===== config.mk =====
export PLATFORM = asap7
export DESIGN_NAME = line_endpoint_animator
export DESIGN_NICKNAME = d
export VERILOG_FILES = /design/src/rtl/line_pkg.sv /design/src/rtl/axis_bouncer.sv /design/src/rtl/line_endpoint_animator.sv
export SDC_FILE = /design/constraint.sdc
export NUM_CORES = 1
export LEC_CHECK = 0
export ABC_AREA = 1
export ABC_CLOCK_PERIOD_IN_PS = 860
export BUFFER_PORTS_ARGS = -buffer_cell BUFx2_ASAP7_75t_R
export CAP_MARGIN = 15
export CORE_MARGIN = 1
export CORE_UTILIZATION = 57
export CORNER = WC
export CTS_CLUSTER_DIAMETER = 40
export CTS_CLUSTER_SIZE = 14
export DETAILED_ROUTE_END_ITERATION = 8
export PLACE_DENSITY = 0.8
export SLEW_MARGIN = 10
export SYNTH_ARGS = -nofsm -noshare
export SYNTH_HDL_FRONTEND = slang
export SYNTH_HIERARCHICAL = 1
export SYNTH_MINIMUM_KEEP_SIZE = 0
export SYNTH_SLANG_ARGS = --single-unit
export TNS_END_PERCENT = 50

===== constraint.sdc =====
# times in ps, capacitances in fF
create_clock -name vga_clk -period 860 [get_ports vga_clk]
set_input_delay 172 -clock vga_clk [delete_from_list [all_inputs] [get_ports vga_clk]]
set_output_delay 172 -clock vga_clk [all_outputs]
set_load 1 [all_outputs]

===== src/rtl/line_pkg.sv =====
// Shared types and widths for the line endpoint animator and its per-axis bouncers.
package line_pkg;

    localparam int unsigned COORD_W = 12;
    localparam int unsigned VEL_W   = COORD_W + 1;

    typedef enum logic [1:0] {
        IDLE   = 2'd0,
        CALC   = 2'd1,
        COMMIT = 2'd2
    } anim_state_t;

    typedef logic        [COORD_W-1:0] coord_t;
    typedef logic signed [VEL_W-1:0]   vel_t;

endpackage


===== src/rtl/axis_bouncer.sv =====
// One bouncing coordinate: position + signed velocity, reflect at 0/MAX, load with clamp.
module axis_bouncer
    import line_pkg::*;
#(
    parameter int unsigned MAX  = 639,
    parameter int unsigned STEP = 3,
    parameter int unsigned INIT = 2
) (
    input  logic   vga_clk,
    input  logic   rst_n,
    input  logic   commit,
    input  logic   use_load,
    input  logic   move,
    input  coord_t ld_val,
    output coord_t pos,
    output logic   changed_c
);

    localparam vel_t   MAX_V   = vel_t'(MAX);
    localparam vel_t   TWO_MAX = vel_t'(2 * MAX);
    localparam vel_t   STEP_V  = vel_t'(STEP);
    localparam coord_t MAX_C   = coord_t'(MAX);
    localparam coord_t INIT_C  = coord_t'(INIT);

    vel_t   vel;
    vel_t   vel_nxt_c;
    vel_t   sum_c;
    coord_t pos_nxt_c;

    // Shadow position/velocity for the next commit; load wins over motion.
    always_comb begin
        pos_nxt_c = pos;
        vel_nxt_c = vel;
        sum_c     = $signed({1'b0, pos}) + vel;
        if (use_load) begin
            pos_nxt_c = (ld_val > MAX_C) ? MAX_C : ld_val;
        end else if (move) begin
            if (sum_c > MAX_V) begin
                pos_nxt_c = coord_t'(TWO_MAX - sum_c);
                vel_nxt_c = -vel;
            end else if (sum_c[VEL_W-1]) begin
                pos_nxt_c = coord_t'(-sum_c);
                vel_nxt_c = -vel;
            end else begin
                pos_nxt_c = coord_t'(sum_c);
            end
        end
    end

    assign changed_c = (pos_nxt_c != pos);

    always_ff @(posedge vga_clk or negedge rst_n) begin
        if (!rst_n) begin
            pos <= INIT_C;
            vel <= STEP_V;
        end else if (commit) begin
            pos <= pos_nxt_c;
            vel <= vel_nxt_c;
        end
    end

endmodule


===== src/rtl/line_endpoint_animator.sv =====
// Animates the four line endpoints once per FRAME_DIV frames, synchronised to the Vsync leading edge,
// with a valid/ready port that overrides the endpoints at the next update.
module line_endpoint_animator
    import line_pkg::*;
#(
    parameter int unsigned H_MAX     = 639,
    parameter int unsigned V_MAX     = 479,
    parameter int unsigned FRAME_DIV = 2,
    parameter int unsigned STEP_X0   = 3,
    parameter int unsigned STEP_Y0   = 2,
    parameter int unsigned STEP_X1   = 1,
    parameter int unsigned STEP_Y1   = 4,
    parameter int unsigned INIT_X0   = 2,
    parameter int unsigned INIT_Y0   = 7,
    parameter int unsigned INIT_X1   = 9,
    parameter int unsigned INIT_Y1   = 2,
    parameter logic        VSYNC_POL = 1'b0
) (
    input  logic               vga_clk,
    input  logic               rst_n,
    input  logic               Vsync,
    input  logic               enable,
    input  logic               ld_valid,
    output logic               ld_ready,
    input  logic [COORD_W-1:0] ld_x0,
    input  logic [COORD_W-1:0] ld_y0,
    input  logic [COORD_W-1:0] ld_x1,
    input  logic [COORD_W-1:0] ld_y1,
    output logic [COORD_W-1:0] nx0,
    output logic [COORD_W-1:0] ny0,
    output logic [COORD_W-1:0] nx1,
    output logic [COORD_W-1:0] ny1,
    output logic               upd_pulse
);

    localparam int unsigned CNT_W = (FRAME_DIV > 1) ? $clog2(FRAME_DIV) : 1;

    anim_state_t      state;
    anim_state_t      state_nxt;
    logic             vs_q;
    logic             edge_c;
    logic             due_c;
    logic             due_q;
    logic [CNT_W-1:0] frame_cnt;
    logic             commit_c;
    logic             move_c;
    logic             ld_xfer_c;
    logic             ld_pend;
    coord_t           pend_x0, pend_y0, pend_x1, pend_y1;
    logic [3:0]       chg_c;

    assign edge_c    = (Vsync == VSYNC_POL) && (vs_q != VSYNC_POL);
    assign due_c     = edge_c && (frame_cnt == CNT_W'(FRAME_DIV - 1));
    assign ld_xfer_c = ld_valid && ld_ready;
    assign move_c    = due_q && enable;

    // Vsync edge detect and frame divider; the counter advances on every edge, even mid-update.
    always_ff @(posedge vga_clk or negedge rst_n) begin
        if (!rst_n) begin
            vs_q      <= ~VSYNC_POL;
            frame_cnt <= '0;
        end else begin
            vs_q <= Vsync;
            if (edge_c) begin
                frame_cnt <= due_c ? '0 : frame_cnt + CNT_W'(1);
            end
        end
    end

    always_ff @(posedge vga_clk or negedge rst_n) begin
        if (!rst_n) begin
            state <= IDLE;
        end else begin
            state <= state_nxt;
        end
    end

    // Endpoints commit on the CALC->COMMIT edge so they are visible while in COMMIT.
    always_comb begin
        state_nxt = state;
        commit_c  = 1'b0;
        case (state)
            IDLE: begin
                if (edge_c) begin
                    state_nxt = CALC;
                end
            end
            CALC: begin
                commit_c  = 1'b1;
                state_nxt = COMMIT;
            end
            COMMIT: begin
                state_nxt = IDLE;
            end
            default: begin
                state_nxt = IDLE;
            end
        endcase
    end

    // Load handshake, due latch and update strobe.
    always_ff @(posedge vga_clk or negedge rst_n) begin
        if (!rst_n) begin
            ld_ready  <= 1'b1;
            ld_pend   <= 1'b0;
            pend_x0   <= '0;
            pend_y0   <= '0;
            pend_x1   <= '0;
            pend_y1   <= '0;
            due_q     <= 1'b0;
            upd_pulse <= 1'b0;
        end else begin
            upd_pulse <= commit_c && (|chg_c);
            if ((state == IDLE) && edge_c) begin
                due_q <= due_c;
            end
            if (ld_xfer_c) begin
                ld_pend <= 1'b1;
                pend_x0 <= ld_x0;
                pend_y0 <= ld_y0;
                pend_x1 <= ld_x1;
                pend_y1 <= ld_y1;
            end else if (state == COMMIT) begin
                ld_pend <= 1'b0;
            end
            if (((state == IDLE) && edge_c) || ld_xfer_c) begin
                ld_ready <= 1'b0;
            end else if (state == COMMIT) begin
                ld_ready <= 1'b1;
            end
        end
    end

    axis_bouncer #(.MAX(H_MAX), .STEP(STEP_X0), .INIT(INIT_X0)) u_x0 (
        .vga_clk(vga_clk), .rst_n(rst_n), .commit(commit_c), .use_load(ld_pend),
        .move(move_c), .ld_val(pend_x0), .pos(nx0), .changed_c(chg_c[0])
    );

    axis_bouncer #(.MAX(V_MAX), .STEP(STEP_Y0), .INIT(INIT_Y0)) u_y0 (
        .vga_clk(vga_clk), .rst_n(rst_n), .commit(commit_c), .use_load(ld_pend),
        .move(move_c), .ld_val(pend_y0), .pos(ny0), .changed_c(chg_c[1])
    );

    axis_bouncer #(.MAX(H_MAX), .STEP(STEP_X1), .INIT(INIT_X1)) u_x1 (
        .vga_clk(vga_clk), .rst_n(rst_n), .commit(commit_c), .use_load(ld_pend),
        .move(move_c), .ld_val(pend_x1), .pos(nx1), .changed_c(chg_c[2])
    );

    axis_bouncer #(.MAX(V_MAX), .STEP(STEP_Y1), .INIT(INIT_Y1)) u_y1 (
        .vga_clk(vga_clk), .rst_n(rst_n), .commit(commit_c), .use_load(ld_pend),
        .move(move_c), .ld_val(pend_y1), .pos(ny1), .changed_c(chg_c[3])
    );

endmodule


# ---- Yosys cells after proc, flatten, opt, wreduce, memory -nomap -nowiden
# Index checks and enable logic that the tools add are counted.
dict set report totals {
  ff_bits 156
  inputBits 53
  output_inout_bits 50
  word_cells 108
}
dict set report classes {
  add_sub_neg 17
  n_lt_le_gt_ge 8
  n_eq_ne 7
  mux 36
  n_bitwise 2
  reduce_logical 19
}
# cell n
set op_table {}
lappend op_table {{$mux 12} 20}
lappend op_table {{$mux 13} 8}
lappend op_table {{$add 13x13->13} 4}
lappend op_table {{$neg 13->13} 4}
lappend op_table {{$ne 12x12->1} 4}
lappend op_table {{$neg 12->12} 4}
lappend op_table {{$gt 13x10->1 const B} 2}
lappend op_table {{$gt 13x11->1 const B} 2}
lappend op_table {{$gt 12x10->1 const B} 2}
lappend op_table {{$gt 12x9->1 const B} 2}
lappend op_table {{$sub 11x12->12 const A} 2}
lappend op_table {{$sub 12x12->12 const A} 2}
lappend op_table {{$reduce_and 4->1} 4}
lappend op_table {{$reduce_bool 2->1} 6}
lappend op_table {{$logic_and 1x1->1} 6}
lappend op_table {{$mux 1} 6}
lappend op_table {{$pmux 2 s2} 1}
lappend op_table {{$reduce_or 4->1} 1}
lappend op_table {{$eq 2x1->1 const B} 1}
lappend op_table {{$eq 2x2->1 const B} 1}
lappend op_table {{$logic_not 2->1} 1}
lappend op_table {{$mux 2} 1}
lappend op_table {{$ne 2x2->1 const B} 1}
lappend op_table {{$not 1->1} 2}
lappend op_table {{2 further kinds} 2}

# ---- Logic depth before layout (Yosys ltp)
# Gate-level depths: netlist of run 1.
dict set report logic_depth {
  word_depth 9
  mapped_depth 23
  ltp_nobuf 22
}

# ---- Cells and area by module
# Netlist of run 1, hierarchy kept.
# mod n_inst cells_each area_each_um2
set modules_own_cells {}
lappend modules_own_cells {{axis_bouncer (u_x0 ...)} 2 470 55.127}
lappend modules_own_cells {{axis_bouncer (u_y1)} 1 417 48.376}
lappend modules_own_cells {{axis_bouncer (u_y0)} 1 409 47.895}
lappend modules_own_cells {line_endpoint_animator 1 241 35.998}

# ---- Worst setup path after synthesis of run 1
# Ideal clock, no wire load.
dict set report synth_timing {
  kind {register to register}
  startpoint {register u_y0.pos[1]}
  endpoint {register upd_pulse}
  t_arrival_ps 837.7
  slack_ps -14.2
  path_stages_with_launch 22
  n_path_buf 1
  synth_period_minus_slack_ps 874.2
  path_cell_list {DFFASRHQNx1 -> BUFx4f -> INVx1 -> FAx1 -> INVx1 -> AND3x1 -> NAND2x1 -> NOR2x1 -> NAND2x1 -> NAND2x1 -> NAND3x1 -> NAND2x1 -> NAND2x1 -> AOI21x1 -> OR2x2 -> NAND2x1 -> NOR2x1 -> NAND3x1 -> NOR2x1 -> NAND2x2 -> NOR2x1 -> AOI21x1}
}
dict set report synth_via {
  elab_chain_cells 9
}
# item line
set synth_lines {}
lappend synth_lines {{start, declared} axis_bouncer.sv:15} ;# output coord_t pos,
lappend synth_lines {{start signal, assigned} axis_bouncer.sv:57} ;# pos <= pos_nxt_c;
lappend synth_lines {{$add 13x13->13} axis_bouncer.sv:34} ;# sum_c = $signed({1'b0, pos}) + vel;
lappend synth_lines {{$neg 12->12} axis_bouncer.sv:42} ;# pos_nxt_c = coord_t'(-sum_c);
lappend synth_lines {{$mux 12} axis_bouncer.sv:41} ;# end else if (sum_c[VEL_W-1]) begin
lappend synth_lines {{$mux 12} axis_bouncer.sv:38} ;# if (sum_c > MAX_V) begin
lappend synth_lines {{$mux 12} axis_bouncer.sv:37} ;# end else if (move) begin
lappend synth_lines {{$mux 12} axis_bouncer.sv:35} ;# if (use_load) begin
lappend synth_lines {{$ne 12x12->1 *} axis_bouncer.sv:50} ;# assign changed_c = (pos_nxt_c != pos);
lappend synth_lines {{net chg_c[1]} line_endpoint_animator.sv:50} ;# logic [3:0] chg_c;
lappend synth_lines {{$reduce_or 4->1 *} line_endpoint_animator.sv:113} ;# upd_pulse <= commit_c && (|chg_c);
lappend synth_lines {{$logic_and 1x1->1 *} line_endpoint_animator.sv:113}
lappend synth_lines {{end signal, assigned} line_endpoint_animator.sv:113}
lappend synth_lines {{end, declared} line_endpoint_animator.sv:33} ;# output logic upd_pulse
# The timed path passes the listed nets; every way through them passes the cells marked *.
# A chain may end at the register's enable or synchronous reset.

# ---- Final worst setup path of run 1
dict set report layout_timing {
  startpoint {register u_y0.vel[6]}
  endpoint {register upd_pulse}
}
dict set report layout_via {
  elab_chain_cells 9
}
# item line
set layout_lines {}
lappend layout_lines {{start, declared} axis_bouncer.sv:25} ;# vel_t vel;
lappend layout_lines {{start signal, assigned} axis_bouncer.sv:58} ;# vel <= vel_nxt_c;
lappend layout_lines {{$add 13x13->13 *} axis_bouncer.sv:34}
lappend layout_lines {{$neg 12->12} axis_bouncer.sv:42}
lappend layout_lines {{$mux 12} axis_bouncer.sv:41}
lappend layout_lines {{$mux 12 *} axis_bouncer.sv:38}
lappend layout_lines {{$mux 12 *} axis_bouncer.sv:37}
lappend layout_lines {{$mux 12 *} axis_bouncer.sv:35}
lappend layout_lines {{$ne 12x12->1 *} axis_bouncer.sv:50}
lappend layout_lines {{net chg_c[1]} line_endpoint_animator.sv:50}
lappend layout_lines {{$reduce_or 4->1 *} line_endpoint_animator.sv:113}
lappend layout_lines {{$logic_and 1x1->1 *} line_endpoint_animator.sv:113}
# Marks and branches as above.

==> results of run 1 <==
## cell usage after synthesis, drive strengths merged, types with 6 or more instances
| library cell | number | area share, % |
|---|---|---|
| INV | 359 | 6.7 |
| NAND2 | 262 | 10 |
| NOR2 | 203 | 7.8 |
| OAI21 | 192 | 9.2 |
| AOI21 | 155 | 7.5 |
| DFFASRHQN | 150 | 23 |
| XOR2 | 141 | 9.3 |
| OA21 | 115 | 4.8 |
| AO21 | 107 | 3.9 |
| BUF | 77 | 3.3 |
| NAND3 | 64 | 4.3 |
| XNOR2 | 48 | 3.2 |
| AND2 | 47 | 1.8 |
| NOR3 | 23 | 1.5 |
| AND3 | 20 | 0.72 |
| OR3 | 9 | 0.32 |
| MAJ | 7 | 0.38 |
| OR2 | 6 | 0.22 |
## path summary, 6_finish.rpt
path / startpoint / end / slack (ps)
worst max-delay path: u_y0/vel[6]$_DFFE_PN0P_ / upd_pulse$_DFF_PN0_ / 29
worst min-delay path: Vsync / vs_q$_DFF_PN1_ / 44
worst max register to register: u_y0/vel[6]$_DFFE_PN0P_ / upd_pulse$_DFF_PN0_ / 29
worst min register to register: due_q$_DFFE_PN0P_ / due_q$_DFFE_PN0P_ / 99
max in group asynchronous: rst_n / u_y1/vel[2]$_DFFE_PN1P_ / 612
min in group asynchronous: rst_n / u_y0/vel[8]$_DFFE_PN0P_ / 48
## logic make-up after synthesis
| logic type | after synthesis | share of synthesized area, % |
|---|---|---|
| AO/OA/AOI/OAI | 575 | 25.8 |
| XOR/XNOR | 189 | 12.5 |
| adder cells (fa/ha/maj) | 11 | 0.715 |
| buffers and inverters | 436 | 9.97 |
| flip-flops | 150 | 23.4 |
| other | 5 | 0.0902 |
| AND/OR/NAND/NOR | 641 | 27.4 |
## worst max-delay path, stage by stage, from the launching register on
cell and delay (ps):
DFFASRHQNx1 131, XNOR2x1 66, NOR2x1 49, NAND2x1 24, NOR2x1 20, OAI21x1 18
NAND2x1 48, INVx1 42, NAND2x1 31, NAND2x1 26, OAI21x1 70, NOR2x1 44
AOI21x1 25, AOI21x1 26, XOR2x2 47, NAND3x1 27, NOR2x1 35, NAND2x2 26
NOR2x1 19, AOI21x1 19
## layout by cell type, fill, tap and decap left out, types with 115 or more instances in the layout
master and instances:
AOI21x1 155, BUFx2 169, DFFASRHQNx1 150, INVx1 328, NAND2x1 222, NOR2x1 182, OA21x2 115, OAI21x1 192
TIEHIx1 151, XOR2x2 139
## per-layer routing
metal	GRT usage (%)	part of all wire, %	vias to the layer above
M1	-	-	6676
M2	26.0	36	9505
M3	25.2	53	821
M4	2.95	8.5	95
M5	2.54	2.1	2
M6	0	0	2
M7	0.209	0.17	-
## per-stage QoR
stage	cells	utilization, %	setup WS, ps	instance area (µm²)	hold WS, ps
finish	2442	62.8	29.1	265	43.7
global route	2442	62.8	-0.206	265	26.2
CTS	2421	62.4	3.06	263	34.3
detailed placement	2385	60.9	-15.3	257	97.9
global placement	2385	60.9	5.41	257	96.6
floorplan	2153	-	3.70	249	92.9
## state kept, by name, indices dropped and copies added (netlist names), 2 cells and up
register	count
pend_x0	12
pend_x1	12
pend_y0	12
pend_y1	12
state	2
u_x0/pos	12
u_x0/vel	12
u_x1/pos	12
u_x1/vel	12
u_y0/pos	12
u_y0/vel	11
u_y1/pos	12
u_y1/vel	11
## timing repair
item | in CTS | in global routing
endpoints found under the setup margin | 1 | 1
hold endpoints to repair | 0 | 0
gates cloned | 0 | 0
pin swaps | 2 | 6
setup buffers | 4 | 21
## area by class of cell
class | instances | area [µm²]
sequential | 150 | 56.9
multi-input combinational | 1416 | 161
inverter | 359 | 16.3
clock inverter | 11 | 1.72
fill | 2302 | 157
clock buffer | 21 | 3.89
tie | 151 | 6.60
tap | 152 | 4.43
timing repair buffer | 182 | 14.1
==> results.yml, run 1 <==
outcome:
  status: "completed"
clocking:
  clockBufferDepth: 2
  cts_resized: 0
  ctsHoldBuffers: 0
  clk_pin_slew_ps: 27
  cts_buffers: 17
  worstSkewPairLatency_ps: 135
  h-tree-depth: 4
  cts-root-buf: "BUFx4"
  cts_sinks: 150
  cts_tree: "done"
finish:
  nets: 2334
  syn2layout_area_growth_pct: 9.32
  layout-drive-gt1-share_pct: 29.1
  insertedDiodeCount: 0
critical_path:
  critPathRequiredTime_ps: 961
  r2r_cells: 19
  crit_type: "reg2reg"
  cp-end-kind: "flop"
  arrival_ps: 932
  worstPathMaxFanout: 7
  cp-start-kind: "flop"
synthesis:
  synth_flop_cell: "DFFASRHQNx1"
  ys_seq_area_share_pct: 23.4
  synth_cells: 2007
  ys_seq_elements: 150
  yosysWarnings: 36
  syn_area_um2: 243
  ys_async_sr_fraction_pct: 100
  synth.avg_cell_area_um2: 0.121
  ys_types: 38
die:
  start_util_pct: 57.4
  rows: 76
  fp.coreArea_um2: 422
  die_height_um: 22.6
  io_pins: 103
  dieArea_um2: 512
  die_w_um: 22.6
drt:
  drtIter0Drc: 196
  wl_per_cell_um: 1.98
  wirelength_um: 4830
  remaining_drc_errors: 0
  drtPass1Iterations: 4
  post_drt_via_cell_ratio: 7.00
  via_count: 17100
  ant_nets: 0
  wl_m4_um: 410
  m3_length_um: 2550
  wl_m2_um: 1760
sta:
  setup-violations-final: 0
  worstMarginPinSlew_ps: 263
  finClkSkew_ps: 8.65
  period_needed_ps: 831
  tns_ps: 0
  final_max_slew_viol_count: 0
  period_share_pct: 96.6
  relSlewSlack_pct: 17.9
  max_freq_ghz: 1.20
  finalHoldViolations: 0
run:
  max-cap-violations: 0
placement:
  dp_hpwl_um: 3900
  place_congestion: 0.603
  portBuffers: 102
grt:
  grt_pass1_wl_um: 7760
  grt_max_degree: 61
  grt_pass1_vias: 16000
  overflow: 0
  grt_usage_pct: 11.7
min_path:
  hp-class: "in2reg"
  hold_path_depth: 1
Power of run 1 is left out: the tool's default activity adds up to more than one toggle a clock period on the data nets, which glitch-free logic cannot reach.
==> inputs of run 2 (changes only) <==
--- a/config.mk
+++ b/config.mk
@@ -9,7 +9,8 @@
 export ABC_CLOCK_PERIOD_IN_PS = 860
 export BUFFER_PORTS_ARGS = -buffer_cell BUFx2_ASAP7_75t_R
 export CAP_MARGIN = 15
-export CORE_MARGIN = 1
+export CORE_ASPECT_RATIO = 1.75
+export CORE_MARGIN = 2
 export CORE_UTILIZATION = 57
 export CORNER = WC
 export CTS_CLUSTER_DIAMETER = 40
==> run 2 against run 1 <==
Maximum frequency up 0.20%. Via count rose by 1.3%. Critical path depth increased by 1. Final cell count is 2.6% higher. Sequential share of layout area fell by 0.33 points. Routed wire length grew 9.8%. Die area rose by 20%. Non-clock buffer count increased by 16. Clock skew up 1.9 ps. Design area is 1.6% higher. Register-to-register slack gained 2 ps. Critical path type unchanged. Largest cell class unchanged. Highest routed layer unchanged.
==> results.yml, run 2 (synthesis results as in run 1) <==
critical_path:
  r2r_cells: 20
  reg2reg_to: "upd_pulse$_DFF_PN0_"
  path_cells: "BUFx3, NAND2x1, NAND2x1, OAI21x1, NAND2x1, NAND2x2, NAND2x2, NAND2x1, OAI21x1, AOI21x1, BUFx3, NAND2x1, AOI21x1, OAI21x1, XOR2x2, NAND2x2, NOR3x1, NAND3x2, NOR2x1, AOI21x1"
  critPathTopFamily: "simple AND/OR/NAND/NOR gates"
  cpMaxStageDelayCell: "DFFASRHQNx1"
  critical_path_buf_inv_count: 2
  ff2ff_setup_slack_ps: 31
  cp-end-kind: "flop"
  crit_type: "reg2reg"
  arrival_ps: 908
  worstPathMaxFanout: 8
  cp-start-kind: "flop"
  critPathRequiredTime_ps: 938
  cp_slowest_stage_delay_ps: 103
  cpMostUsedCell: "NAND2x1"
  worstReg2RegStart: "u_x1/pos[1]$_DFFE_PN0P_"
finish:
  syn2layout_area_growth_pct: 11.0
  fillers: 2195
  final_cell_mix: "328 x INVx1, 221 x NAND2x1, 192 x OAI21x1"
  nets: 2350
  final_core_util_pct: 64.3
  layout-drive-gt1-share_pct: 29.6
  regArea_um2: 56.9
  insertedDiodeCount: 0
  layout_commonest_cell: "INVx1"
  multi_input_area_um2: 161
die:
  dieArea_um2: 613
  io_pins: 103
  rows: 100
  die_w_um: 19.6
  start_util_pct: 58.0
  fp.coreArea_um2: 418
  die_height_um: 31.3
clocking:
  clk_pin_slew_ps: 20
  worstSkewPairLatency_ps: 118
  cts_sinks: 150
  cts_tree: "done"
  ctsHoldBuffers: 0
  cts_buffers: 17
  h-tree-depth: 4
  cts-root-buf: "BUFx8"
  clockBufferDepth: 2
sta:
  finClkSkew_ps: 10.5
  finalHoldViolations: 0
  period_needed_ps: 829
  max_freq_ghz: 1.21
  setup-violations-final: 0
  finalWorstSetupSlack_ps: 30.7
  final_max_slew_viol_count: 0
  relSlewSlack_pct: 22.4
  period_share_pct: 96.4
  worstMarginPinSlew_ps: 248
drt:
  via_count: 17300
  remaining_drc_errors: 0
  drtPass1Iterations: 4
  wl_per_cell_um: 2.11
  drtIter0Drc: 323
  ant_nets: 0
  wirelength_um: 5300
  post_drt_via_cell_ratio: 6.92
grt:
  grt_max_degree: 71
  overflow: 0
  grt_usage_pct: 10.4
  grt_pass1_vias: 16600
  grt_pass1_wl_um: 8260
min_path:
  hold_start: "Vsync"
  hold_path_depth: 1
  hp-class: "in2reg"
  holdPathEnd: "vs_q$_DFF_PN1_"
placement:
  dp_hpwl_um: 4290
  portBuffers: 102
  place_congestion: 0.621
  dpl_worst_slack_ps: -6.59
outcome:
  status: "completed"
run:
  max-cap-violations: 0
[run 2: changes by cell type in the layout (fill, tap and decap cells not counted), moves of 2 or more]
cell,previous run,this run
INVx4,3,5
BUFx2,169,177
BUFx16f,0,16
BUFx10,17,1
BUFx3,4,12
BUFx6f,10,8
INVx6,1,3
[run 2: what timing repair did]
action / in CTS / in global routing
hold endpoints to repair: 0 / 0
resized for setup: 0 / 4
setup buffers: 6 / 30
setup endpoints to repair: 1 / 1
pin swaps: 2 / 14
[run 2: worst register-to-register path, stage by stage, from the launching register on]
cell	delay (ps)
DFFASRHQNx1	103
BUFx3	48
NAND2x1	35
NAND2x1	22
OAI21x1	60
NAND2x1	46
NAND2x2	28
NAND2x2	19
NAND2x1	37
OAI21x1	31
AOI21x1	63
BUFx3	52
NAND2x1	15
AOI21x1	21
OAI21x1	30
XOR2x2	53
NAND2x2	21
NOR3x1	31
NAND3x2	34
NOR2x1	25
AOI21x1	19
[run 2: worst max path at each step]
| stage | from | endpoint | slack, ps | cells after the start |
|---|---|---|---|---|
| final | u_x1/pos[1]$_DFFE_PN0P_ | upd_pulse$_DFF_PN0_ | 31 | 20 |
| after CTS | u_x0/pos[2]$_DFFE_PN0P_ | upd_pulse$_DFF_PN0_ | 7 | 19 |
| after global placement | u_y0/pos[2]$_DFFE_PN1P_ | upd_pulse$_DFF_PN0_ | 4 | 20 |
| after floorplan | u_y0/pos[2]$_DFFE_PN1P_ | upd_pulse$_DFF_PN0_ | 4 | 20 |
| after detailed placement | u_y0/pos[2]$_DFFE_PN1P_ | upd_pulse$_DFF_PN0_ | -7 | 20 |
| after global routing | u_x1/pos[1]$_DFFE_PN0P_ | upd_pulse$_DFF_PN0_ | -2 | 20 |
[run 2: per-layer routing]
metal | up-vias | wire length [µm] | share of wire [%] | track usage (%)
M1 | 6707 | - | - | -
M2 | 9683 | 1690 | 32 | 19.2
M3 | 796 | 3100 | 58 | 25.7
M4 | 139 | 330 | 6.2 | 1.94
M5 | 2 | 173 | 3.3 | 2.64
M6 | 2 | 0 | 0 | 0.00989
M7 | - | 6 | 0.11 | 0.118
[run 2: final cells by class]
class / instances / share of cell area [%]
multi-input cells: 1416 / 59.9
well taps: 200 / 2.17
clock inverters: 12 / 0.504
tie cells: 151 / 2.45
flip-flops and latches: 150 / 21.1
clock buffers: 20 / 2.14
inverters: 359 / 6.04
repair buffers: 198 / 5.67
[run 2: stage by stage]
| step | std cells | setup TNS [ps] | hold slack [ps] | area, µm² |
|---|---|---|---|---|
| after CTS | 2476 | 0 | 61.6 | 267 |
| after floorplan | 2153 | 0 | 92.9 | 249 |
| after detailed placement | 2438 | -6.59 | 103 | 259 |
| final | 2506 | 0 | 66.2 | 269 |
| after global placement | 2438 | 0 | 96.2 | 259 |
| after global routing | 2506 | -2.34 | 59.8 | 269 |
Power of run 2 is left out for the same reason.
==> inputs of run 3 (changes only) <==
==> constraint.sdc (replaced) <==
# times in ps, capacitances in fF
create_clock -name vga_clk -period 860 [get_ports vga_clk]
set_input_delay 172 -clock vga_clk [delete_from_list [all_inputs] [get_ports vga_clk]]
set_output_delay 172 -clock vga_clk [all_outputs]
set_load 2 [all_outputs]
==> run 3 against run 2 <==
Critical path depth unchanged. Sequential share of layout area hardly changed. Critical path type unchanged. Count of clock-buffer cells in the layout fell by 3. Maximum frequency down 1.3%. Core utilization is 0.15 points higher. Via count down 0.19%.
==> results.yml, run 3 (synthesis results as in run 1) <==
grt:
  grt_usage_pct: 10.3
  overflow: 0
  grt_max_degree: 82
  grt_pass1_vias: 16400
  grt_pass1_wl_um: 8200
die:
  io_pins: 103
  start_util_pct: 58.0
  dieArea_um2: 613
  fp.coreArea_um2: 418
  die_height_um: 31.3
  die_w_um: 19.6
  rows: 100
critical_path:
  cp-start-kind: "flop"
  worstPathMaxFanout: 5
  critPathRequiredTime_ps: 937
  arrival_ps: 917
  ff2ff_setup_slack_ps: 20
  crit_type: "reg2reg"
  cp-end-kind: "flop"
clocking:
  h-tree-depth: 4
  worstSkewPairLatency_ps: 117
  cts_sinks: 150
  clockBufferDepth: 2
  clk_pin_slew_ps: 21
  cts-root-buf: "BUFx8"
  cts_tree: "done"
  cts_buffers: 17
  ctsHoldBuffers: 0
min_path:
  hp-class: "in2async"
drt:
  wl_m2_um: 1670
  post_drt_via_cell_ratio: 6.91
  m3_length_um: 3070
  via_count: 17300
  drtPass1Iterations: 4
  drtIter0Drc: 249
  remaining_drc_errors: 0
  wirelength_um: 5290
  wl_per_cell_um: 2.11
  wl_m4_um: 341
  ant_nets: 0
placement:
  place_congestion: 0.633
  dp_cells: 2448
  dp_hpwl_um: 4310
  portBuffers: 102
sta:
  finClkSkew_ps: 11.2
  relSlewSlack_pct: 27.7
  period_share_pct: 97.7
  final_max_slew_viol_count: 0
  finalHoldViolations: 0
  period_needed_ps: 840
  worstMarginPinSlew_ps: 231
  max_freq_ghz: 1.19
  setup-violations-final: 0
finish:
  insertedDiodeCount: 0
  layout_commonest_cell: "INVx1"
  final_cell_mix: "327 x INVx1, 221 x NAND2x1, 192 x OAI21x1"
  layout-drive-gt1-share_pct: 29.6
  nets: 2348
  syn2layout_area_growth_pct: 11.3
  stdcell_count: 2504
run:
  max-cap-violations: 0
outcome:
  status: "completed"
## run 3: cell count changes in the layout (fill, tap and decap cells not counted), sizes merged
cell and delta:
BUF -5, CKINVDC +3
## run 3: per-layer routing
metal | GRT usage (%) | vias up | share of wire [%]
M2 | 19.1 | 9660 | 32
M7 | 0.155 | - | 0.17
M5 | 3.12 | 2 | 3.7
M4 | 1.84 | 120 | 6.5
M3 | 25.1 | 807 | 58
M1 | - | 6705 | -
M6 | 0 | 2 | 0
## run 3: worst max-delay path: stages, from the launching register on
cell and delay [ps]:
DFFASRHQNx1 94, INVx2 31, FAx1 77, INVx1 44, XOR2x2 76, AND2x2 45, AND2x2 40, NAND2x2 23
NOR2x2 25, NAND2x2 25, OAI21x1 41, INVx1 32, AOI21x1 33, NAND2x1 22, NAND2x1 34, AOI21x1 22
OAI21x1 23, NOR3x1 33, NAND3x2 35, NOR2x1 25, AOI21x1 18
## run 3: path summary, 6_finish.rpt
path | startpoint | endpoint | depth (start not counted)
worst max-delay path | u_x0/pos[1]$_DFFE_PN1P_ | upd_pulse$_DFF_PN0_ | 20
worst min-delay path | rst_n | u_y1/vel[9]$_DFFE_PN0P_ | 1
worst max register to register | u_x0/pos[1]$_DFFE_PN1P_ | upd_pulse$_DFF_PN0_ | 20
worst min register to register | due_q$_DFFE_PN0P_ | due_q$_DFFE_PN0P_ | 3
max in group asynchronous | rst_n | vs_q$_DFF_PN1_ | 2
min in group vga_clk | Vsync | vs_q$_DFF_PN1_ | 1
## run 3: what timing repair did
item	4_1_cts	5_1_grt
gates cloned	0	0
setup buffers	2	22
gates resized for setup	0	2
endpoints found under the setup margin	1	1
pin swaps	1	7
## run 3: area by class of cell
class	instances	area, µm²
inverters	359	16.3
multi-input cells	1416	161
tie cells	151	6.60
well taps	200	5.83
flip-flops and latches	150	56.9
fillers	2223	149
clock inverters	15	2.52
repair buffers	196	15.2
clock buffers	17	5.31
## run 3: stage by stage
step	setup TNS, ps	area [µm²]	setup WS [ps]	utilization [%]	hold WS, ps
after global placement	0	260	7.13	62.1	96.6
after global routing	-9.79	270	-9.79	64.5	59.9
after CTS	0	268	2.61	64.0	61.8
after floorplan	0	249	4.84	-	92.9
after detailed placement	-2.95	260	-2.95	62.1	98.8
final	0	270	19.7	64.5	60.9
Power of run 3 is left out for the same reason.
